## config.mk

```make
export PLATFORM = asap7
export DESIGN_NAME = seq_recorder_flat
export DESIGN_NICKNAME = d
export VERILOG_FILES = /design/src/rtl/seq_recorder_if.sv /design/src/rtl/seq_recorder.sv /design/src/flat_wrapper.sv
export SDC_FILE = /design/constraint.sdc
export NUM_CORES = 1
export LEC_CHECK = 0
export BUFFER_PORTS_ARGS = -buffer_cell BUFx3_ASAP7_75t_R
export CAP_MARGIN = 20
export CORE_UTILIZATION = 55
export CORNER = TC
export DETAILED_ROUTE_END_ITERATION = 8
export MAX_ROUTING_LAYER = M5
export PLACE_DENSITY_LB_ADDON = 0.05
export SLEW_MARGIN = 25
export SYNTH_ARGS = -nofsm -noshare
export SYNTH_HDL_FRONTEND = slang
export SYNTH_SLANG_ARGS = --single-unit
export TNS_END_PERCENT = 1
```

## constraint.sdc

```tcl
# times in ps, capacitances in fF
create_clock -name clk -period 450 [get_ports clk]
set_input_delay 90 -clock clk [delete_from_list [all_inputs] [get_ports clk]]
set_output_delay 90 -clock clk [all_outputs]
set_load 0.5 [all_outputs]
```

## src/rtl/seq_recorder_if.sv

```systemverilog
// Record stream from seq_recorder to its consumer.
// The recorder drives rec_o/valid_o on the master modport, and the consumer returns ready_i on the slave modport.
interface seq_recorder_if #(
  parameter int dw = 4,
  parameter int cw = 12
);
  logic [dw+cw-1:0] rec_o;
  logic             valid_o;
  logic             ready_i;

  modport master (output rec_o, output valid_o, input ready_i);
  modport slave  (input rec_o, input valid_o, output ready_i);
endinterface

```

## src/rtl/seq_recorder.sv

```systemverilog
// Run-length recorder: compresses an armed input bus into {value, count} records held in a first-word-fall-through FIFO.
// Define SEQ_RECORDER_STOP_EN to append a {0,0} terminator record after every recording.
module seq_recorder #(
  parameter int dw = 4,
  parameter int cw = 12,
  parameter int fd = 16
) (
  input  logic          clk,
  input  logic          rst_n,
  input  logic [dw-1:0] data_i,
  input  logic          arm,
  seq_recorder_if.master rec_if,
  output logic          busy,
  output logic          overflow
);

  localparam int aw = $clog2(fd);
  localparam int rw = dw + cw;
  localparam logic [cw-1:0] cnt_max  = '1;
  localparam logic [aw:0]   occ_full = (aw+1)'(fd);

  typedef enum logic [1:0] {
    IDLE,
    RUN
`ifdef SEQ_RECORDER_STOP_EN
    , TERM
`endif
  } state_e;

  state_e        state_q;
  logic [dw-1:0] cur_q;
  logic [cw-1:0] cnt_q;
  logic          ovf_q;

  logic [rw-1:0] mem_q [fd];
  logic [aw-1:0] wr_q, rd_q;
  logic [aw:0]   occ_q;

  logic          push;
  logic [rw-1:0] push_rec;
  logic          same_run;
  logic          full, empty, pop, accept, drop;

  assign same_run = (data_i == cur_q) && (cnt_q != cnt_max);

  // NOTE: every signal gets a default before the case so no path leaves it unassigned and infers a latch.
  always_comb begin
    push     = 1'b0;
    push_rec = '0;
    case (state_q)
      RUN: begin
        if (!arm || !same_run) begin
          push     = 1'b1;
          push_rec = {cur_q, cnt_q};
        end
      end
`ifdef SEQ_RECORDER_STOP_EN
      TERM: begin
        push     = 1'b1;
        push_rec = '0;
      end
`endif
      default: ;
    endcase
  end

  assign full   = (occ_q == occ_full);
  assign empty  = (occ_q == '0);
  assign pop    = !empty && rec_if.ready_i;
  // A pop at the same edge frees a slot, so a push into a full FIFO still lands.
  assign accept = push && (!full || pop);
  assign drop   = push && full && !pop;

  // NOTE: registers use <= so every update sees the values from before the edge, whatever the statement order.
  always_ff @(posedge clk or negedge rst_n) begin
    if (!rst_n) begin
      state_q <= IDLE;
      cur_q   <= '0;
      cnt_q   <= '0;
      ovf_q   <= 1'b0;
    end else begin
      case (state_q)
        IDLE: begin
          if (arm) begin
            state_q <= RUN;
            cur_q   <= data_i;
            cnt_q   <= cw'(1);
            ovf_q   <= 1'b0;
          end
        end
        RUN: begin
          if (arm) begin
            if (same_run) begin
              cnt_q <= cnt_q + cw'(1);
            end else begin
              cur_q <= data_i;
              cnt_q <= cw'(1);
            end
          end else begin
`ifdef SEQ_RECORDER_STOP_EN
            state_q <= TERM;
`else
            state_q <= IDLE;
`endif
          end
        end
`ifdef SEQ_RECORDER_STOP_EN
        TERM: state_q <= IDLE;
`endif
        default: state_q <= IDLE;
      endcase
      if (drop) ovf_q <= 1'b1;
    end
  end

  always_ff @(posedge clk or negedge rst_n) begin
    if (!rst_n) begin
      wr_q  <= '0;
      rd_q  <= '0;
      occ_q <= '0;
    end else begin
      if (accept) wr_q <= wr_q + aw'(1);
      if (pop)    rd_q <= rd_q + aw'(1);
      case ({accept, pop})
        2'b10:   occ_q <= occ_q + (aw+1)'(1);
        2'b01:   occ_q <= occ_q - (aw+1)'(1);
        default: occ_q <= occ_q;
      endcase
    end
  end

  // NOTE: the record storage has no reset; the pointers and occupancy alone decide what is valid.
  always_ff @(posedge clk) begin
    if (accept) mem_q[wr_q] <= push_rec;
  end

  assign rec_if.valid_o = !empty;
  assign rec_if.rec_o   = empty ? '0 : mem_q[rd_q];
  assign busy           = (state_q != IDLE) || !empty;
  assign overflow       = ovf_q;

endmodule

```

## src/flat_wrapper.sv

```systemverilog
// flat-port wrapper written by rule: the top's interface ports become plain ports
module seq_recorder_flat 
#(
  parameter int dw = 4,
  parameter int cw = 12,
  parameter int fd = 16
)
  (clk, rst_n, data_i, arm, busy, overflow, rec_if_rec_o, rec_if_valid_o, rec_if_ready_i);
  seq_recorder_if #(.dw(dw), .cw(cw)) rec_if_i ();
  input  logic clk;
  input  logic rst_n;
  input  logic [dw-1:0] data_i;
  input  logic arm;
  output logic busy;
  output logic overflow;
  output wire logic [$bits(rec_if_i.rec_o)-1:0] rec_if_rec_o;
  output wire logic [$bits(rec_if_i.valid_o)-1:0] rec_if_valid_o;
  input wire logic [$bits(rec_if_i.ready_i)-1:0] rec_if_ready_i;
  assign rec_if_rec_o = rec_if_i.rec_o;
  assign rec_if_valid_o = rec_if_i.valid_o;
  assign rec_if_i.ready_i = rec_if_ready_i;
  seq_recorder #(.dw(dw), .cw(cw), .fd(fd)) u_core (.clk(clk), .rst_n(rst_n), .data_i(data_i), .arm(arm), .rec_if(rec_if_i), .busy(busy), .overflow(overflow));
endmodule
```

==> impl_results.md, run 1 <==
- Outcome: finished with violations
- Failing checks: setup timing
- Hold Fails Final Rpt: 0
- CTS root buf: BUFx4
- Max-cap violations: 0
- I/O pin count: 27
- Clock share of power: approximately 14%
- Fin area: about 220 um^2
- Initial DRC Count: roughly 440
- Cell Pwr Density: 19200 nW/um^2
- CP endpoint kind: output pin
- Hold EP: u_core.state_q[0]$_DFFE_PN0P_
- Routed Antenna Nets: 0
- Initial Utilization: between 50 and 60%
- Avg Vias per Cell: around 8.3
- Commonest non-fill, non-tap cell in the layout: AO21x1
- Synth Instances: 1637
- Post-synthesis sequential area ratio: 40.6%
- GPL Wtd Cong: 0.609
- Largest net degree at the start of global routing: 67
- RSZ-0062 raised after global routing: true
- Final Setup Violations: 16
- Die Y-Extent: around 22 um
- Netlist cell types: 37
- Period minus WS final: slightly below 500 ps
- Internal power: ~0.0028 W
- Total of warnings raised by yosys: 1
- Layout Nets: 1644
- Reg2Reg Launch Point: u_core.occ_q[3]$_DFFE_PN0P_
- Avg Cell Area, Syn: around 0.13 um^2
- CTS Buffer Depth: 3
- Fin util: 58.6%
- CP startpoint kind: flop
- N_diodes: 0
- Detailed Place HPWL: between 2000 and 3000 um
- Leakage: ~180 nW
- Worst hold path type: input port to flop
- Number of port buffers: 26
- Worst-path clk slew: roughly 15 ps
- Dpl ws: about 42 ps
- M3 WL: ~2500 um
- Crit. Startpoint: u_core.rd_q[1]$_DFFE_PN0P_
- Slowest stage delay, CP: around 72 ps
- WL M4: 468 um
- # rows: 72
- Peak supply drop: about 5.0 mV
- Register area: 86.4 um^2
- DRC Markers: 0
- Placed inst area: 212 um^2
- DIE AREA: 470 um^2
- Synth Register Bits: approximately 290
- Global-route wire length before repair: 7470 um
- Main flop type after synthesis: DFFHQNx1
- Global-route usage over all layers: approximately 16%
- Sw Share: around 36%
- Worst-path maximum fanout: 66
- Required time worst endpoint: around 360 ps
- Syn-to-layout area delta: 4.87%
- DR vias: around 15000
- Ys async rst share: between 10% and 20%
- Chip width: about 22 um
- Sequential Power Share: a little under two fifths
- CP Cell Sequence: BUFx12 > OA211x2 > OR3x1 > AND3x1 > OA21x2 > BUFx3
- Count of final max-slew check failures: 0
- Drt pass-1 iters: 4
- CTS tree: built
- Arrival time at the worst endpoint: approximately 390 ps
- Clk sink count: ~290
- Post-synth top area cell: DFFHQNx1
- Register-to-Register Setup Slack: approximately 47 ps
- Crit path kind: flop to output pin
- CTS H-tree depth: 2
- Total core area: 381 um^2
- Clock buffer count from CTS: 37
- NetSw: 0.00153 W
- Hold_ws: about 16 ps
- Synth top area share: roughly a third
- WL M2: 1940 um
- Rel. slew slack: around 49%
- Hold path depth: 2
- Wire per inst: between 2 and 3 um
- Crit-path slowest cell: DFFASRHQNx1
- Clock Skew: 6.23 ps
- Largest cells by area after synthesis: DFFHQNx1 (35%), OAI21x1 (14%), AO21x1 (11%)
- Worst Tran Pin Value: 164 ps
- Reg-to-reg endpoint: u_core.occ_q[4]$_DFFE_PN0P_
- Worst-Skew Late Latency: 98 ps
- Layout cell share with drive strength beyond 1: 22.2%
- Vias in the first global route: ~13000
- Filler instances: just over 2000
- Total gr overflow: 0
- Multi-input logic area: around 110 um^2
- Final worst slack: -33.8 ps
- Combinational share of power: between 40% and 50%
- Reg2Reg Depth: 8
- Hold_sp: arm
- Final Cycle Share: 108%
- Commonest non-fill, non-tap cells in the layout: AO21x1 (259), DFFHQNx1 (256), OAI21x1 (255)
- Final wirelength: between 4000 and 5000 um
- Synth Cell Area: roughly 210 um^2
- Fmax: slightly above 2000 MHz
==> sequential cells by signal, summed over array words and instances (netlist names) <==
| signal | cells |
|---|---|
| u_core.cur_q | 4 |
| u_core.occ_q | 5 |
| u_core.mem_q | 256 |
| u_core.wr_q | 4 |
| u_core.rd_q | 4 |
| u_core.cnt_q | 12 |
| u_core.state_q | 1 |
| u_core.overflow | 1 |
==> worst max path at each step <==
stage	end	slack, ps
6_report	rec_if_rec_o[7]	-34
3_5_place_dp	u_core.occ_q[4]$_DFFE_PN0P_	42
3_3_place_gp	u_core.occ_q[4]$_DFFE_PN0P_	43
5_1_grt	rec_if_rec_o[7]	-46
4_1_cts	rec_if_rec_o[14]	-26
2_1_floorplan	u_core.occ_q[4]$_DFFE_PN0P_	46
==> layout make-up <==
cell class              instances  share of cell area [%]
well taps                     144                    1.88
repair buffers                 96                    5.18
tie cells                      31                   0.607
flip-flops and latches        287                    38.7
inverters                     145                    2.85
clock inverters                 2                  0.0522
clock buffers                  59                    3.60
multi-input cells            1036                    47.2
==> cells by family (layout without fill, tap and decap cells) <==
| family | count (synthesis) | count (layout) | share of synthesized area, % |
|---|---|---|---|
| and+or+nand+nor | 336 | 336 | 14.1 |
| other | 1 | 31 | 0.0205 |
| buffers and inverters | 313 | 302 | 10.1 |
| AOI/OAI and AO/OA | 679 | 679 | 33.6 |
| xor gates and xnor gates | 19 | 19 | 1.44 |
| DFF | 287 | 287 | 40.6 |
| adders and majority gates | 2 | 2 | 0.192 |
==> power by group through the flow <==
stage | sequential [W] | clock, W | combinational [W]
after floorplan | 0.00161 | 0 | 0.00172
after global placement | 0.00163 | 0 | 0.00197
after detailed placement | 0.00164 | 0 | 0.00198
after CTS | 0.00161 | 0.000597 | 0.00209
after global routing | 0.00163 | 0.000625 | 0.00219
final | 0.00161 | 0.000595 | 0.00209
==> metal layers <==
layer / GRT usage [%] / up-vias / share of wire [%]
M5: 1.75 / 0 / 1.5
M7: - / - / 0
M1: - / 5569 / -
M2: 30.8 / 8482 / 39
M6: - / 0 / 0
M4: 2.57 / 74 / 9.4
M3: 25.8 / 837 / 50
==> metrics by stage <==
stage	setup TNS (ps)	total power, W	instances
final	-492	0.00430	1800
after global routing	-661	0.00444	1800
after CTS	-391	0.00429	1800
after detailed placement	0	0.00362	1726
after global placement	0	0.00360	1726
after floorplan	0	0.00333	1667
==> what timing repair did <==
item | CTS | global route
hold buffers | 2 | 0
resized for setup | 32 | 3
gates cloned | 9 | 0
endpoints found under the hold margin | 2 | 0
endpoints found under the setup margin | 16 | 16
setup buffers | 2 | 0
pin swaps | 10 | 4
==> cells in the mapped netlist, types with 19 or more instances <==
cell / instances
AND3x1: 41
OAI21x1: 255
DFFHQNx1: 256
OR3x1: 70
INVx1: 145
OA211x2: 131
BUFx2: 116
OA21x2: 23
BUFx3: 29
AO21x1: 259
DFFASRHQNx1: 31
OR2x2: 19
NAND2x1: 157
==> worst max-delay path: cells and delay by family (launching register included) <==
family | cells | cell delay (ps)
compound gates | 2 | 83
flops | 1 | 72
buf+inv | 2 | 62
simple gates | 2 | 59
No activity file was read; power rests on OpenSTA's default activity.
==> run 2: changes to the inputs <==
--- a/config.mk
+++ b/config.mk
@@ -5,7 +5,7 @@
 export SDC_FILE = /design/constraint.sdc
 export NUM_CORES = 1
 export LEC_CHECK = 0
-export BUFFER_PORTS_ARGS = -buffer_cell BUFx3_ASAP7_75t_R
+export BUFFER_PORTS_ARGS = -buffer_cell BUFx2_ASAP7_75t_R
 export CAP_MARGIN = 20
 export CORE_UTILIZATION = 55
 export CORNER = TC
==> impl_results.md, run 2 (synthesized netlist as in run 1, its figures left out) <==
- Wire per inst: 2.73 um (was 2.77 um)
- Largest Register: u_core.mem_q (unchanged)
- Detailed Place HPWL: 2920 um (was 2910 um)
- Final wirelength: 4950 um (was 4990 um)
- Highest Signal Layer: M5 (unchanged)
- Post-route insts no fill: 1813 (was 1800)
- Layout Nets: 1657 (was 1644)
- Number of port buffers: 26 (unchanged)
- Count of final max-slew check failures: 0 (unchanged)
- Worst-path maximum fanout: 7 (was 66)
- N_diodes: 0 (unchanged)
- Worst Tran Pin Value: 170 ps (was 164 ps)
- Reg2Reg Depth: 8 (unchanged)
- Max-cap violations: 0 (unchanged)
- WL M2: 1950 um (was 1940 um)
- Final worst slack: -35.1 ps (was -33.8 ps)
- Worst hold path type: input port to async pin (was input port to flop)
- Syn-to-layout area delta: 5.45% (was 4.87%)
- Top Registers: u_core.mem_q: 256 flops, u_core.cnt_q: 12 flops, u_core.occ_q: 5 flops (unchanged)
- Hold Fails Final Rpt: 0 (unchanged)
- CTS tree: built (unchanged)
- CTS H-tree depth: 2 (unchanged)
- Avg Vias per Cell: 8.25 (was 8.31)
- Filler instances: 2076 (was 2048)
- Final Setup Violations: 16 (unchanged)
- Cell Pwr Density: 19200 nW/um^2 (about the same)
- CP endpoint kind: output pin (unchanged)
- Vias in the first global route: 12891 (was 13083)
- Clock buffer count from CTS: 37 (unchanged)
- Drt pass-1 iters: 4 (unchanged)
- CP Cell Sequence: BUFx3 > BUFx12f > BUFx12f > NAND2x1 > OA211x2 > OR3x1 > AND3x1 > OA21x2 > BUFx3 (was BUFx12 > OA211x2 > OR3x1 > AND3x1 > OA21x2 > BUFx3)
- Crit-path slowest cell: DFFASRHQNx1 (unchanged)
- Crit-path leading delay family: buffers and inverters (was compound AO/OA/AOI/OAI gates)
- Arrival time at the worst endpoint: 395 ps (was 394 ps)
- DR vias: 14952 (was 14962)
- Leakage: 181 nW (was 180 nW)
- Global-route usage over all layers: 15.7% (was 16.3%)
- Buf+Inv Stages, Crit Path: 4 (was 2)
- Reg2Reg Launch Point: u_core.occ_q[3]$_DFFE_PN0P_ (unchanged)
- Reg-to-reg endpoint: u_core.occ_q[4]$_DFFE_PN0P_ (unchanged)
- Fmax: 2060 MHz (was 2070 MHz)
- Peak supply drop: 4.54 mV (was 5.02 mV)
- Worst-path clk slew: 15 ps (about the same)
- Crit. Startpoint: u_core.rd_q[0]$_DFFE_PN0P_ (was u_core.rd_q[1]$_DFFE_PN0P_)
- Global-route wire length before repair: 7220 um (was 7470 um)
- M3 WL: 2530 um (was 2510 um)
- Final Cycle Share: 108% (about the same)
- Register-to-Register Setup Slack: 36 ps (was 47 ps)
- DIE AREA: 470 um^2 (unchanged)
- Layout cell share with drive strength beyond 1: 22.9% (was 22.2%)
- Total core area: 381 um^2 (unchanged)
- Required time worst endpoint: 360 ps (about the same)
- # rows: 72 (unchanged)
- Outcome: finished with violations (unchanged)
- GPL Wtd Cong: 0.614 (was 0.609)
- DRC Markers: 0 (unchanged)
- I/O pin count: 27 (unchanged)
- Rel. slew slack: 46.8% (was 48.7%)
- DP Cell Count: 1732 (was 1726)
- Period minus WS final: 485 ps (was 484 ps)
- Slowest stage delay, CP: 67 ps (was 72 ps)
- Initial DRC Count: 345 (was 436)
- Routed Antenna Nets: 0 (unchanged)
- Clk sink count: 287 (unchanged)
- Crit path kind: flop to output pin (unchanged)
- CTS root buf: BUFx4 (unchanged)
- Chip width: 21.7 um (unchanged)
- Commonest non-fill, non-tap cells in the layout: AO21x1 (259), DFFHQNx1 (256), OAI21x1 (255) (unchanged)
- Tot Pwr: 0.00432 W (was 0.00430 W)
- Initial Utilization: 55.9% (unchanged)
- Worst-Skew Late Latency: 97 ps (was 98 ps)
- Failing checks: setup timing (unchanged)
- CP startpoint kind: flop (unchanged)
- Clock Skew: 7.75 ps (was 6.23 ps)
- RSZ-0062 raised after global routing: true (unchanged)
- Largest net degree at the start of global routing: 67 (unchanged)
- Commonest non-fill, non-tap cell in the layout: AO21x1 (unchanged)
- WL M4: 406 um (was 468 um)
- Die Y-Extent: 21.7 um (unchanged)
- CTS Buffer Depth: 3 (unchanged)
- Number of flip-flops under the largest register name: 256 (unchanged)
- Total gr overflow: 0 (unchanged)
==> run 2: how the worst max path moves through the flow <==
stage                                   to  depth (start not counted)
5_1_grt                   rec_if_rec_o[15]                          9
3_3_place_gp   u_core.occ_q[4]$_DFFE_PN0P_                          9
2_1_floorplan  u_core.occ_q[4]$_DFFE_PN0P_                         10
4_1_cts                   rec_if_rec_o[11]                          8
3_5_place_dp   u_core.occ_q[4]$_DFFE_PN0P_                          9
6_report                  rec_if_rec_o[15]                          9
==> run 2: per-layer routing <==
layer / track usage, % / up-vias
M7: - / -
M6: - / 0
M5: 1.62 / 0
M4: 2.13 / 81
M3: 25.4 / 779
M2: 29.2 / 8495
M1: - / 5597
==> run 2: worst register-to-register path, stage delays in order (launching register included) <==
cell,delay (ps)
DFFASRHQNx1,73
AND5x1,60
NOR2x1,27
OA211x2,58
FAx1,36
INVx1,26
OR4x1,41
OA33x2,41
XOR2x2,34
==> run 2: final cells by class <==
type | instances | area, um^2 | share of cell area (%)
multi-input cells | 1036 | 105 | 46.9
flip-flops and latches | 287 | 86.4 | 38.5
repair buffers | 109 | 12.7 | 5.65
clock buffers | 61 | 8.34 | 3.71
inverters | 145 | 6.37 | 2.84
well taps | 144 | 4.20 | 1.87
tie cells | 31 | 1.36 | 0.604
==> run 2: through the flow <==
stage / instance area, um^2 / hold WS, ps / TNS, ps / util (%) / setup slack [ps]
6_report: 225 / 16.1 / -506 / 59.0 / -35.1
5_1_grt: 225 / 12.4 / -690 / 59.0 / -46.0
4_1_cts: 222 / 14.2 / -415 / 58.2 / -27.7
3_5_place_dp: 212 / 63.5 / 0 / 55.6 / 36.5
3_3_place_gp: 212 / 63.2 / 0 / 55.6 / 40.4
2_1_floorplan: 214 / 62.1 / 0 / - / 46.2
==> run 2: power by group <==
| part | total, W | internal, W | switching, W |
|---|---|---|---|
| Sequential | 0.00161 | 0.00139 | 0.000220 |
| Clock | 0.000605 | 0.000333 | 0.000271 |
| Combinational | 0.00211 | 0.00107 | 0.00104 |
| Total | 0.00432 | 0.00279 | 0.00153 |
==> run 2: timing repair <==
action | 4_1_cts | 5_1_grt
cloned | 3 | 13
setup buffers | 2 | 2
gates resized for setup | 27 | 36
hold endpoints to repair | 1 | 0
hold buffers | 1 | 0
setup endpoints to repair | 16 | 17
pin swaps | 10 | 7
==> run 3: changes to the inputs <==
--- a/config.mk
+++ b/config.mk
@@ -5,6 +5,7 @@
 export SDC_FILE = /design/constraint.sdc
 export NUM_CORES = 1
 export LEC_CHECK = 0
+export ABC_AREA = 1
 export BUFFER_PORTS_ARGS = -buffer_cell BUFx2_ASAP7_75t_R
 export CAP_MARGIN = 20
 export CORE_UTILIZATION = 55
==> impl_results.md, run 3 <==
- Synth Register Bits: 287 (unchanged)
- N_diodes: 0 (unchanged)
- Vias in the first global route: 14497 (was 12891)
- Filler instances: 2383 (was 2076)
- Fmax: 2150 MHz (was 2060 MHz)
- Count of final max-slew check failures: 0 (unchanged)
- Rel. slew slack: 33.2% (was 46.8%)
- RSZ-0062 raised after global routing: true (unchanged)
- Avg Vias per Cell: 8.17 (was 8.25)
- Cell Pwr Density: 15400 nW/um^2 (was 19200 nW/um^2)
- CTS root buf: BUFx4 (unchanged)
- Detailed Place HPWL: 3430 um (was 2920 um)
- Most common cell in the netlist: DFFHQNx1 (was AO21x1)
- Total gr overflow: 0 (unchanged)
- Synth Cell Area: 246 um^2 (was 213 um^2)
- Largest Register: u_core.mem_q (unchanged)
- Reg2Reg Depth: 11 (was 8)
- Final Setup Violations: 16 (unchanged)
- Commonest non-fill, non-tap cells in the layout: DFFHQNx1 (256), NAND2x1 (243), AO21x1 (238) (was AO21x1 (259), DFFHQNx1 (256), OAI21x1 (255))
- CP endpoint kind: output pin (unchanged)
- Crit path kind: flop to output pin (unchanged)
- Initial DRC Count: 365 (was 345)
- Cts hold-fix bufs: 0 (was 1)
- # rows: 78 (was 72)
- Chip width: 23.1 um (was 21.7 um)
- GPL Wtd Cong: 0.610 (was 0.614)
- Outcome: finished with violations (unchanged)
- Syn-to-layout area delta: 4.76% (was 5.45%)
- Arrival time at the worst endpoint: 375 ps (was 395 ps)
- Final Cycle Share: 103% (was 108%)
- Leakage: 207 nW (was 181 nW)
- Layout Nets: 1840 (was 1657)
- Register-to-Register Setup Slack: 48 ps (was 36 ps)
- Period minus WS final: 465 ps (was 485 ps)
- Hold Fails Final Rpt: 0 (unchanged)
- Global-route wire length before repair: 8680 um (was 7220 um)
- Top Registers: u_core.mem_q: 256 flops, u_core.cnt_q: 12 flops, u_core.occ_q: 5 flops (unchanged)
- CTS Buffer Depth: 3 (unchanged)
- Largest net degree at the start of global routing: 65 (was 67)
- Clock buffer count from CTS: 37 (unchanged)
- Post-route setup TNS: -160 ps (was -506 ps)
- Number of flip-flops under the largest register name: 256 (unchanged)
- Reg-to-reg endpoint: u_core.mem_q[9][6]$_DFFE_PP_ (was u_core.occ_q[4]$_DFFE_PN0P_)
- Wire per inst: 2.91 um (was 2.73 um)
- Total core area: 445 um^2 (was 381 um^2)
- Layout cell share with drive strength beyond 1: 22.6% (was 22.9%)
- Fin util: 58.0% (was 59.0%)
- Max-cap violations: 0 (unchanged)
- Number of port buffers: 26 (unchanged)
- Post-synth top area cell: DFFHQNx1 (unchanged)
- Drt pass-1 iters: 4 (unchanged)
- Hold_ws: 6.52 ps (was 16.1 ps)
- Global-route usage over all layers: 17.1% (was 15.7%)
- Worst-Skew Late Latency: 102 ps (was 97 ps)
- Peak supply drop: 6.78 mV (was 4.54 mV)
- Clock Skew: 9.22 ps (was 7.75 ps)
- Main flop type after synthesis: DFFHQNx1 (unchanged)
- Failing checks: setup timing (unchanged)
- Netlist cell types: 36 (was 37)
- Final wirelength: 5860 um (was 4950 um)
- Routed Antenna Nets: 0 (unchanged)
- CP startpoint kind: flop (unchanged)
- Worst Tran Pin Value: 214 ps (was 170 ps)
- Post-synthesis sequential area ratio: 35.1% (was 40.6%)
- Total of warnings raised by yosys: 1 (unchanged)
- Ys async rst share: 10.8% (unchanged)
- Reg2Reg Launch Point: u_core.cnt_q[5]$_DFFE_PN0P_ (was u_core.occ_q[3]$_DFFE_PN0P_)
- Initial Utilization: 55.3% (was 55.9%)
- Die Y-Extent: 23.1 um (was 21.7 um)
- Top cells by count, synth: DFFHQNx1 (256), NAND2x1 (245), AO21x1 (238) (was AO21x1 (259), DFFHQNx1 (256), OAI21x1 (255))
- Clk sink count: 287 (unchanged)
- CTS tree: built (unchanged)
- Worst-path clk slew: 15 ps (about the same)
- I/O pin count: 27 (unchanged)
- Avg Cell Area, Syn: 0.134 um^2 (was 0.130 um^2)
- Commonest non-fill, non-tap cell in the layout: DFFHQNx1 (was AO21x1)
- Final worst slack: -15.0 ps (was -35.1 ps)
- Synth Instances: 1829 (was 1637)
- Required time worst endpoint: 360 ps (about the same)
- DRC Markers: 0 (unchanged)
- Worst-path maximum fanout: 28 (was 7)
- Largest cells by area after synthesis: DFFHQNx1 (30%), NAND2x1 (8.7%), AO21x1 (8.5%) (was DFFHQNx1 (35%), OAI21x1 (14%), AO21x1 (11%))
- DR vias: 16444 (was 14952)
- DIE AREA: 536 um^2 (was 470 um^2)
- CTS H-tree depth: 2 (unchanged)
- Synth top area share: 30.3% (was 35.0%)
- Worst hold path type: input port to async pin (unchanged)
==> run 3: cell types whose count changed after synthesis, moves of 55 or more <==
cell | previous run | this run
NAND2x1 | 157 | 245
NAND2x2 | 0 | 59
NAND3x1 | 0 | 79
NAND3x2 | 0 | 55
OA211x2 | 131 | 32
OAI21x1 | 255 | 167
OR3x1 | 70 | 130
==> run 3: layout make-up <==
cell class                      instances  area, um^2  area share (%)
Clock inverter                          1      0.0729          0.0283
Inverter                              195        9.16            3.55
Clock buffer                           65        8.73            3.39
Tap cell                              156        4.55            1.77
Multi-Input combinational cell       1194         137            53.0
Timing Repair Buffer                   84        10.8            4.18
Sequential cell                       287        86.4            33.5
Tie cell                               31        1.36           0.526
==> run 3: what timing repair did <==
| item | in CTS | in global routing |
|---|---|---|
| pin swaps | 9 | 4 |
| setup endpoints to repair | 16 | 16 |
| cloned | 2 | 1 |
| hold endpoints to repair | 0 | 0 |
| resized for setup | 31 | 3 |
| setup buffers | 2 | 0 |
==> run 3: worst max-delay path, stage by stage, from the launching register on <==
cell and delay, ps:
DFFASRHQNx1 65, INVx2 28, NAND2x2 26, BUFx12f 29
OA21x2 29, OA21x2 16, AO221x1 35, AOI21x1 16
BUFx3 22
==> run 3: worst max-delay path by stage <==
stage,startpoint,to,depth (start not counted)
6_report,u_core.rd_q[1]$_DFFE_PN0P_,rec_if_rec_o[13],8
4_1_cts,u_core.rd_q[1]$_DFFE_PN0P_,rec_if_rec_o[13],8
2_1_floorplan,u_core.occ_q[3]$_DFFE_PN0P_,u_core.occ_q[3]$_DFFE_PN0P_,10
5_1_grt,u_core.rd_q[1]$_DFFE_PN0P_,rec_if_rec_o[13],8
3_3_place_gp,data_i[2],u_core.mem_q[14][11]$_DFFE_PP_,11
3_5_place_dp,data_i[2],u_core.mem_q[14][11]$_DFFE_PP_,11
==> run 3: metrics by stage <==
stage / total power, W / instances / area [um^2] / worst slack [ps]
finish: 0.00398 / 2013 / 258 / -15.0
global route: 0.00410 / 2013 / 258 / -28.4
CTS: 0.00396 / 2012 / 257 / -13.2
detailed placement: 0.00330 / 1943 / 247 / 27.9
global placement: 0.00329 / 1943 / 247 / 30.2
floorplan: 0.00298 / 1859 / 247 / 61.2
==> run 3: metal layers <==
layer	part of all wire [%]	vias up	wire length, um	GRT usage, %
M7	0	-	0	-
M6	0	0	0	-
M5	1.7	0	97	2.03
M4	11	92	619	2.85
M3	48	986	2800	25.7
M2	40	9343	2350	33.6
M1	-	6023	-	-
==> run 3: power breakdown <==
group          switching [W]  internal, W  total [W]
Combinational        0.00125     0.000780    0.00203
Sequential          0.000145      0.00117    0.00132
Clock               0.000282     0.000348   0.000629
Total                0.00168      0.00230    0.00398
==> run 3: cell families after synthesis <==
| logic type | count (synthesis) | share of synthesized area [%] |
|---|---|---|
| AO/OA/AOI/OAI | 561 | 23.7 |
| XOR/XNOR | 16 | 1.07 |
| adder cells (fa/ha/maj) | 2 | 0.166 |
| buffers and inverters | 347 | 9.35 |
| flip-flops | 287 | 35.1 |
| other | 1 | 0.0178 |
| AND/OR/NAND/NOR | 615 | 30.5 |
